--- src/rtl/pipe_pkg.sv ---
// rtl/pipe_pkg.sv - shared helpers for the pipe_reg_chain slice
// Sizing function for the occupancy counter.
package pipe_pkg;

   function automatic int occ_width(input int depth);
      return $clog2(depth + 1);
   endfunction

endpackage

--- src/rtl/pipe_stage.sv ---
// rtl/pipe_stage.sv - one valid+data register of the pipeline chain
// Flush clears valid only; data is written only when a valid word is loaded.
module pipe_stage #(
   parameter int WIDTH = 32
) (
   input  logic             Clock,
   input  logic             Reset,
   input  logic             load,
   input  logic             flush,
   input  logic             src_valid,
   input  logic [WIDTH-1:0] src_data,
   output logic             valid,
   output logic [WIDTH-1:0] data
);

   always_ff @(posedge Clock or negedge Reset) begin
      if (!Reset) begin
         valid <= 1'b0;
         data  <= '0;
      end else if (flush) begin
         valid <= 1'b0;
      end else if (load) begin
         valid <= src_valid;
         if (src_valid) begin
            data <= src_data;
         end
      end
   end

endmodule

--- src/rtl/pipe_reg_chain.sv ---
// rtl/pipe_reg_chain.sv - DEPTH-stage valid/ready pipeline with freeze, flush and bubble collapse
// Top holds the ready chain and occupancy sum; stages are pipe_stage instances.
module pipe_reg_chain
   import pipe_pkg::*;
#(
   parameter  int WIDTH = 32,
   parameter  int DEPTH = 3,
   localparam int OW    = occ_width(DEPTH)
) (
   input  logic             Clock,
   input  logic             Reset,
   input  logic             En,
   input  logic             Flush,
   input  logic             In_Valid,
   output logic             In_Ready,
   input  logic [WIDTH-1:0] Data_In,
   output logic             Out_Valid,
   input  logic             Out_Ready,
   output logic [WIDTH-1:0] Data_Out,
   output logic [OW-1:0]    Occupancy
);

   generate
      if (DEPTH < 1) begin : g_bad_depth
         $error("pipe_reg_chain: DEPTH must be at least 1");
      end
   endgenerate

   logic [DEPTH-1:0] v;
   logic [DEPTH-1:0] ready;
   logic [DEPTH-1:0] load;
   logic [WIDTH-1:0] d [DEPTH];
   logic [OW-1:0]    occ_sum;

   // Unrolled form of ready[k] = !v[k] | ready[k+1] with ready[DEPTH] = Out_Ready:
   // a stage can take a word if the sink drains or any stage at or beyond it is empty.
   generate
      for (genvar k = 0; k < DEPTH; k++) begin : g_ready
         assign ready[k] = Out_Ready | ~(&v[DEPTH-1:k]);
         assign load[k]  = En & ready[k];
      end
   endgenerate

   generate
      for (genvar k = 0; k < DEPTH; k++) begin : g_stage
         if (k == 0) begin : g_first
            pipe_stage #(.WIDTH(WIDTH)) u_stage (
               .Clock     (Clock),
               .Reset     (Reset),
               .load      (load[k]),
               .flush     (Flush),
               .src_valid (In_Valid),
               .src_data  (Data_In),
               .valid     (v[k]),
               .data      (d[k])
            );
         end else begin : g_next
            pipe_stage #(.WIDTH(WIDTH)) u_stage (
               .Clock     (Clock),
               .Reset     (Reset),
               .load      (load[k]),
               .flush     (Flush),
               .src_valid (v[k-1]),
               .src_data  (d[k-1]),
               .valid     (v[k]),
               .data      (d[k])
            );
         end
      end
   endgenerate

   always_comb begin
      occ_sum = '0;
      for (int k = 0; k < DEPTH; k++) begin
         occ_sum = occ_sum + OW'(v[k]);
      end
   end

   // Reset gating keeps In_Ready low while reset is held, even though stage 0 is empty.
   assign In_Ready  = Reset & En & ~Flush & ready[0];
   assign Out_Valid = v[DEPTH-1];
   assign Data_Out  = d[DEPTH-1];
   assign Occupancy = occ_sum;

endmodule
--- config.mk ---
export PLATFORM = asap7
export DESIGN_NAME = pipe_reg_chain
export DESIGN_NICKNAME = d
export VERILOG_FILES = /design/src/rtl/pipe_pkg.sv /design/src/rtl/pipe_stage.sv /design/src/rtl/pipe_reg_chain.sv
export SDC_FILE = /design/constraint.sdc
export NUM_CORES = 1
export LEC_CHECK = 0
export ABC_CLOCK_PERIOD_IN_PS = 218
export CORE_MARGIN = 1
export CORE_UTILIZATION = 55
export CORNER = TC
export CTS_CLUSTER_SIZE = 40
export DETAILED_ROUTE_END_ITERATION = 7
export DONT_BUFFER_PORTS = 1
export PLACE_DENSITY = 0.87
export SETUP_SLACK_MARGIN = 40.0
export SLEW_MARGIN = 20
export SYNTH_ARGS = -nofsm -noshare
export SYNTH_HDL_FRONTEND = slang
export SYNTH_SLANG_ARGS = --single-unit
--- constraint.sdc ---
# times in ps, capacitances in fF
create_clock -name Clock -period 218 [get_ports Clock]
set_input_delay 10.9 -clock Clock [delete_from_list [all_inputs] [get_ports Clock]]
set_output_delay 10.9 -clock Clock [all_outputs]
set_load 1 [all_outputs]
# ---- Yosys cells after proc, flatten, opt, wreduce, memory -nomap -nowiden
# Cells that the tools add are included.
# W data, S select, Z words.
dict set report totals {
  ff_bits 99
  output_inout_bits 36
  word_cells 35
}
dict set report op_classes {
  add_sub_neg 2
  mux 6
  bitwise_logic 13
  n_reduce_logical 8
}
# cell count
set op_table {}
lappend op_table {{$reduce_and A3 Y1} 4}
lappend op_table {{$and A1 B1 Y1} 6}
lappend op_table {{$mux W1} 6}
lappend op_table {{$reduce_bool A2 Y1} 3}
lappend op_table {{$not A1 Y1} 4}
lappend op_table {{$or A1 B1 Y1} 3}
lappend op_table {{$add A1 B1 Y2} 1}
lappend op_table {{$add A2 B1 Y2} 1}
lappend op_table {{$reduce_and A2 Y1} 1}

# ---- Logic depth before layout (Yosys ltp)
dict set report logic_depth {
  word_depth 6
  ltp_mapped 6
}

# ---- Hierarchy
# From an unflattened synthesis, not the netlist that was laid out.
dict set report hier_totals {
  hier_cells 463
  area_unflattened_um2 67.666
}
# module instances cells_each area_each_um2 seq_area_each_um2
set by_module_without_submodules {}
lappend by_module_without_submodules {pipe_stage 3 150 22.191 12.510}
lappend by_module_without_submodules {pipe_reg_chain 1 13 1.094 0.000}

# ---- Worst setup path before layout
# OpenSTA, ideal clock, no wires.
dict set report synth_path {
  path_type {register to register}
  start {register g_stage[1].g_next.u_stage.valid}
  end {register g_stage[0].g_first.u_stage.data[10]}
  setup_time_ps 18.8
  arrival_time_ps 210.3
  required_time_ps 199.2
  slack_ps -11.0
  stages_incl_launch_ff 7
  path_buffers 2
  synth_period_minus_slack_ps 229.0
  cell_sequence {DFFASRHQNx1 > OR4x1 > AND4x1 > BUFx6f > BUFx12f > NOR2x1 > AO21x2}
}
dict set report synth_via {
  elab_chain_len 5
}
# element line_no
set synth_rtl {}
lappend synth_rtl {{from (decl)} pipe_stage.sv:12} ;# output logic valid,
lappend synth_rtl {{from (signal assigned)} pipe_stage.sv:23} ;# valid <= src_valid;
lappend synth_rtl {{$reduce_and A3 Y1} pipe_reg_chain.sv:39} ;# assign ready[k] = Out_Ready | ~(&v[DEPTH-1:k]);
lappend synth_rtl {{$not A1 Y1} pipe_reg_chain.sv:39}
lappend synth_rtl {{$or A1 B1 Y1} pipe_reg_chain.sv:39}
lappend synth_rtl {{$and A1 B1 Y1} pipe_reg_chain.sv:40} ;# assign load[k] = En & ready[k];
lappend synth_rtl {{$reduce_and A3 Y1 (no source line)} --}
lappend synth_rtl {{to (signal assigned)} pipe_stage.sv:25} ;# data <= src_data;
lappend synth_rtl {{to (decl)} pipe_stage.sv:13} ;# output logic [WIDTH-1:0] data
# Every way passes these cells.
# A chain may end at the register's enable or synchronous reset.

# ---- Worst setup path in the final report
dict set report layout_path {
  start {register g_stage[1].g_next.u_stage.valid}
  end {register g_stage[1].g_next.u_stage.data[18]}
}
dict set report layout_via {
  elab_chain_len 5
}
# element line_no
set layout_rtl {}
lappend layout_rtl {{$reduce_and A2 Y1} pipe_reg_chain.sv:39}
lappend layout_rtl {{$not A1 Y1} pipe_reg_chain.sv:39}
lappend layout_rtl {{$or A1 B1 Y1} pipe_reg_chain.sv:39}
lappend layout_rtl {{$and A1 B1 Y1} pipe_reg_chain.sv:40}
lappend layout_rtl {{$reduce_and A3 Y1 (no source line)} --}
lappend layout_rtl {{to (signal assigned)} pipe_stage.sv:25}
lappend layout_rtl {{to (decl)} pipe_stage.sv:13}
# Every way passes these cells.

==> impl_metrics.env <==
export IMPL_pre_cts_ws_ps=-21.9
export IMPL_post_dp_hpwl_um=748
export IMPL_cap_violations=0
export IMPL_gp_congestion=0.538
export IMPL_timing_critical_path_depth=6
export IMPL_syn2layout_area_growth_pct=41.3
export IMPL_cts_max_path_buffers=2
export IMPL_setup_viol=100
export IMPL_firstDrtPassIters=4
export IMPL_initial_core_util=0.572
export IMPL_hold_viol=0
export IMPL_p_clk_frac=0.213
export IMPL_numCtsBuffers=9
export IMPL_end_kind="flop"
export IMPL_yosysUniqueCellTypes=22
export IMPL_seqPwrFrac=0.545
export IMPL_grt_max_degree=100
export IMPL_tritoncts="done"
export IMPL_synth_area_per_cell_um2=0.161
export IMPL_io_pins=74
export IMPL_start_kind="flop"
export IMPL_fin_crit_sh=1.19
export IMPL_fin_skew_ps=4.67
export IMPL_drt_iter0_drc=74
export IMPL_grt_use_total=0.107
export IMPL_hold_path_class="primary input to async pin"
export IMPL_violations="negative setup slack"
export IMPL_die_w_um=12.9
export IMPL_drc_errors=0
export IMPL_path_buf_inv=3
export IMPL_crit_required_ps=265
export IMPL_max_slew_margin_rel=0.448
export IMPL_nets=692
export IMPL_core_area_um2=114
export IMPL_net_switching_power_mw=0.464
export IMPL_critical_path_class="flop to flop"
export IMPL_cts_sinks=99
export IMPL_yosysSeqAreaShare=0.577
export IMPL_synth_area_leaders="DFFASRHQNx1 (58%), AOI21x1 (5.7%), OA21x2 (5.2%)"
export IMPL_ant_nets=0
export IMPL_slew_viol_final=0
export IMPL_final_cell_mix="BUFx2 (143), DFFASRHQNx1 (99), TIEHIx1 (99), INVx1 (39), OA21x2 (33)"
export IMPL_p_int_mw=0.990
export IMPL_fp_dieH_um=12.9
export IMPL_status="finished with violations"
export IMPL_p_leak_nw=79.5
export IMPL_h_tree_depth=3
export IMPL_ys_warn_count=1
export IMPL_clockRootBuffer="BUFx4"
export IMPL_slowest_delay_ps=73
export IMPL_mostFrequentLayoutCell="BUFx2"
export IMPL_antenna_cells=0
export IMPL_period_minus_slack_ps=260
export IMPL_p_comb_frac=0.242
export IMPL_row_count=39
export IMPL_gr_total_overflow=0
export IMPL_die_area_um2=166
export IMPL_ys_flop_type="DFFASRHQNx1"
export IMPL_switching_share=0.319
export IMPL_power_density_mw_per_mm2=15800
export IMPL_synth_area_um2=65.0
export IMPL_wirelength_um=1570
export IMPL_insertion_delay_ps=66
export IMPL_rr_worst_depth=6
export IMPL_synth_largest_area_cell="DFFASRHQNx1"
export IMPL_vias_per_cell=6.42
export IMPL_cp_cell_sequence="BUFx3 -> OR3x1 -> INVx1 -> OR4x1 -> BUFx10 -> AOI21x1"
export IMPL_ir_worst_vdd_mv=8.61
export IMPL_async_flop_share=1.00
export IMPL_design_power_total_mw=1.45
export IMPL_grt_pass1_wl_um=2220
export IMPL_path_delay_family="flip-flops"
export IMPL_clk_pin_slew_ps=29
export IMPL_synth_seq_cells=99
export IMPL_critPathMaxFanout=22
export IMPL_tightest_slew_ps=176
export IMPL_rsz0062_at_grt="true"
export IMPL_portBuffers=0
export IMPL_synth_top_area_share=0.577
export IMPL_syn_inst=403
export IMPL_wl_per_cell_um=2.13
export IMPL_arrival_ps=307
export IMPL_worst_slack_ps=-42.0
export IMPL_drive_above_1_share=0.546
export IMPL_via_count=4724
export IMPL_slowest_stage="DFFASRHQNx1"
export IMPL_timing_fmax_mhz=3850
export IMPL_grt_pass1_vias=4240
## flip-flops by register name, indices dropped and copies added (netlist names)
signal	count
g_stage.g_next.u_stage.valid	2
g_stage.g_first.u_stage.valid	1
g_stage.g_next.u_stage.data	64
g_stage.g_first.u_stage.data	32
## kinds of logic (layout without fill, tap and decap cells)
logic type	Yosys count	in the layout	synth area share
simple gates	108	108	0.147
compound gates	100	100	0.164
flops	99	99	0.577
buf+inv	94	251	0.108
fa+ha+maj	1	1	0.00314
other cells	1	99	0.000673
## path summary, 6_finish.rpt
path                       slack, ps                            endpoint                          startpoint
hold / removal                     2  g_stage[1].g_next.u_stage.data[14]                               Reset
setup reg to reg                 -42  g_stage[1].g_next.u_stage.data[18]     g_stage[1].g_next.u_stage.valid
setup / recovery                 -42  g_stage[1].g_next.u_stage.data[18]     g_stage[1].g_next.u_stage.valid
min in group Clock                 3    g_stage[0].g_first.u_stage.valid                                  En
max in group asynchronous        154   g_stage[1].g_next.u_stage.data[3]                               Reset
hold reg to reg                   62  g_stage[1].g_next.u_stage.data[27]  g_stage[1].g_next.u_stage.data[27]
## layer usage
| layer | vias up | track usage | routed length (µm) |
|---|---|---|---|
| M1 | 1631 | - | - |
| M2 | 2589 | 0.239 | 484 |
| M3 | 448 | 0.226 | 831 |
| M4 | 56 | 0.0336 | 201 |
| M5 | 0 | 0.0294 | 50 |
| M6 | 0 | 0 | 0 |
| M7 | - | 0 | 0 |
## metrics by stage
stage / setup TNS, ps / instance area, µm² / instances / hold slack [ps] / utilization
final: -3124 / 91.9 / 736 / 2.43 / 0.808
after detailed placement: -1339 / 69.4 / 540 / -7.94 / 0.610
after floorplan: -566 / 71.4 / 501 / -10.3 / -
after CTS: -2064 / 87.4 / 703 / -2.68 / 0.768
after global routing: -3482 / 91.9 / 736 / 0.527 / 0.808
after global placement: -910 / 69.4 / 540 / -6.98 / 0.610
## synth_stat cells (2+ instances only)
| cell type | number |
|---|---|
| BUFx4f | 7 |
| BUFx12f | 3 |
| OR2x2 | 2 |
| AND4x1 | 4 |
| NOR2x1 | 34 |
| BUFx6f | 5 |
| NAND2x1 | 33 |
| AO21x2 | 28 |
| BUFx2 | 32 |
| OA21x2 | 33 |
| AOI21x1 | 32 |
| OR4x1 | 2 |
| AO21x1 | 5 |
| BUFx3 | 7 |
| INVx1 | 40 |
| DFFASRHQNx1 | 99 |
| AND2x2 | 32 |
## cell type report
cell class,instances,area (µm²)
timing repair buffer,195,19.3
fill,349,21.9
clock inverter,3,0.248
tap,78,2.27
inverter,40,1.78
multi-input combinational,209,24.8
tie,99,4.33
sequential,99,37.5
clock buffer,13,1.52
## repair_timing
action / CTS / global route
setup buffers: 13 / 6
hold endpoints to repair: 166 / 25
gates cloned: 16 / 2
pin swaps: 14 / 9
hold buffers: 118 / 25
setup endpoints to repair: 102 / 103
## power by group through the flow
stage	clock (mW)	sequential (mW)	combinational [mW]
3_5_place_dp	0	0.785	0.256
4_1_cts	0.305	0.779	0.328
2_1_floorplan	0	0.772	0.294
3_3_place_gp	0	0.782	0.250
6_report	0.309	0.793	0.352
5_1_grt	0.324	0.800	0.369
## worst register-to-register path, stage delays in order, from the launching register on
cell	delay [ps]
DFFASRHQNx1	73
BUFx3	26
OR3x1	23
INVx1	12
OR4x1	47
BUFx10	36
AOI21x1	26
(Power assumes the default switching activity.)
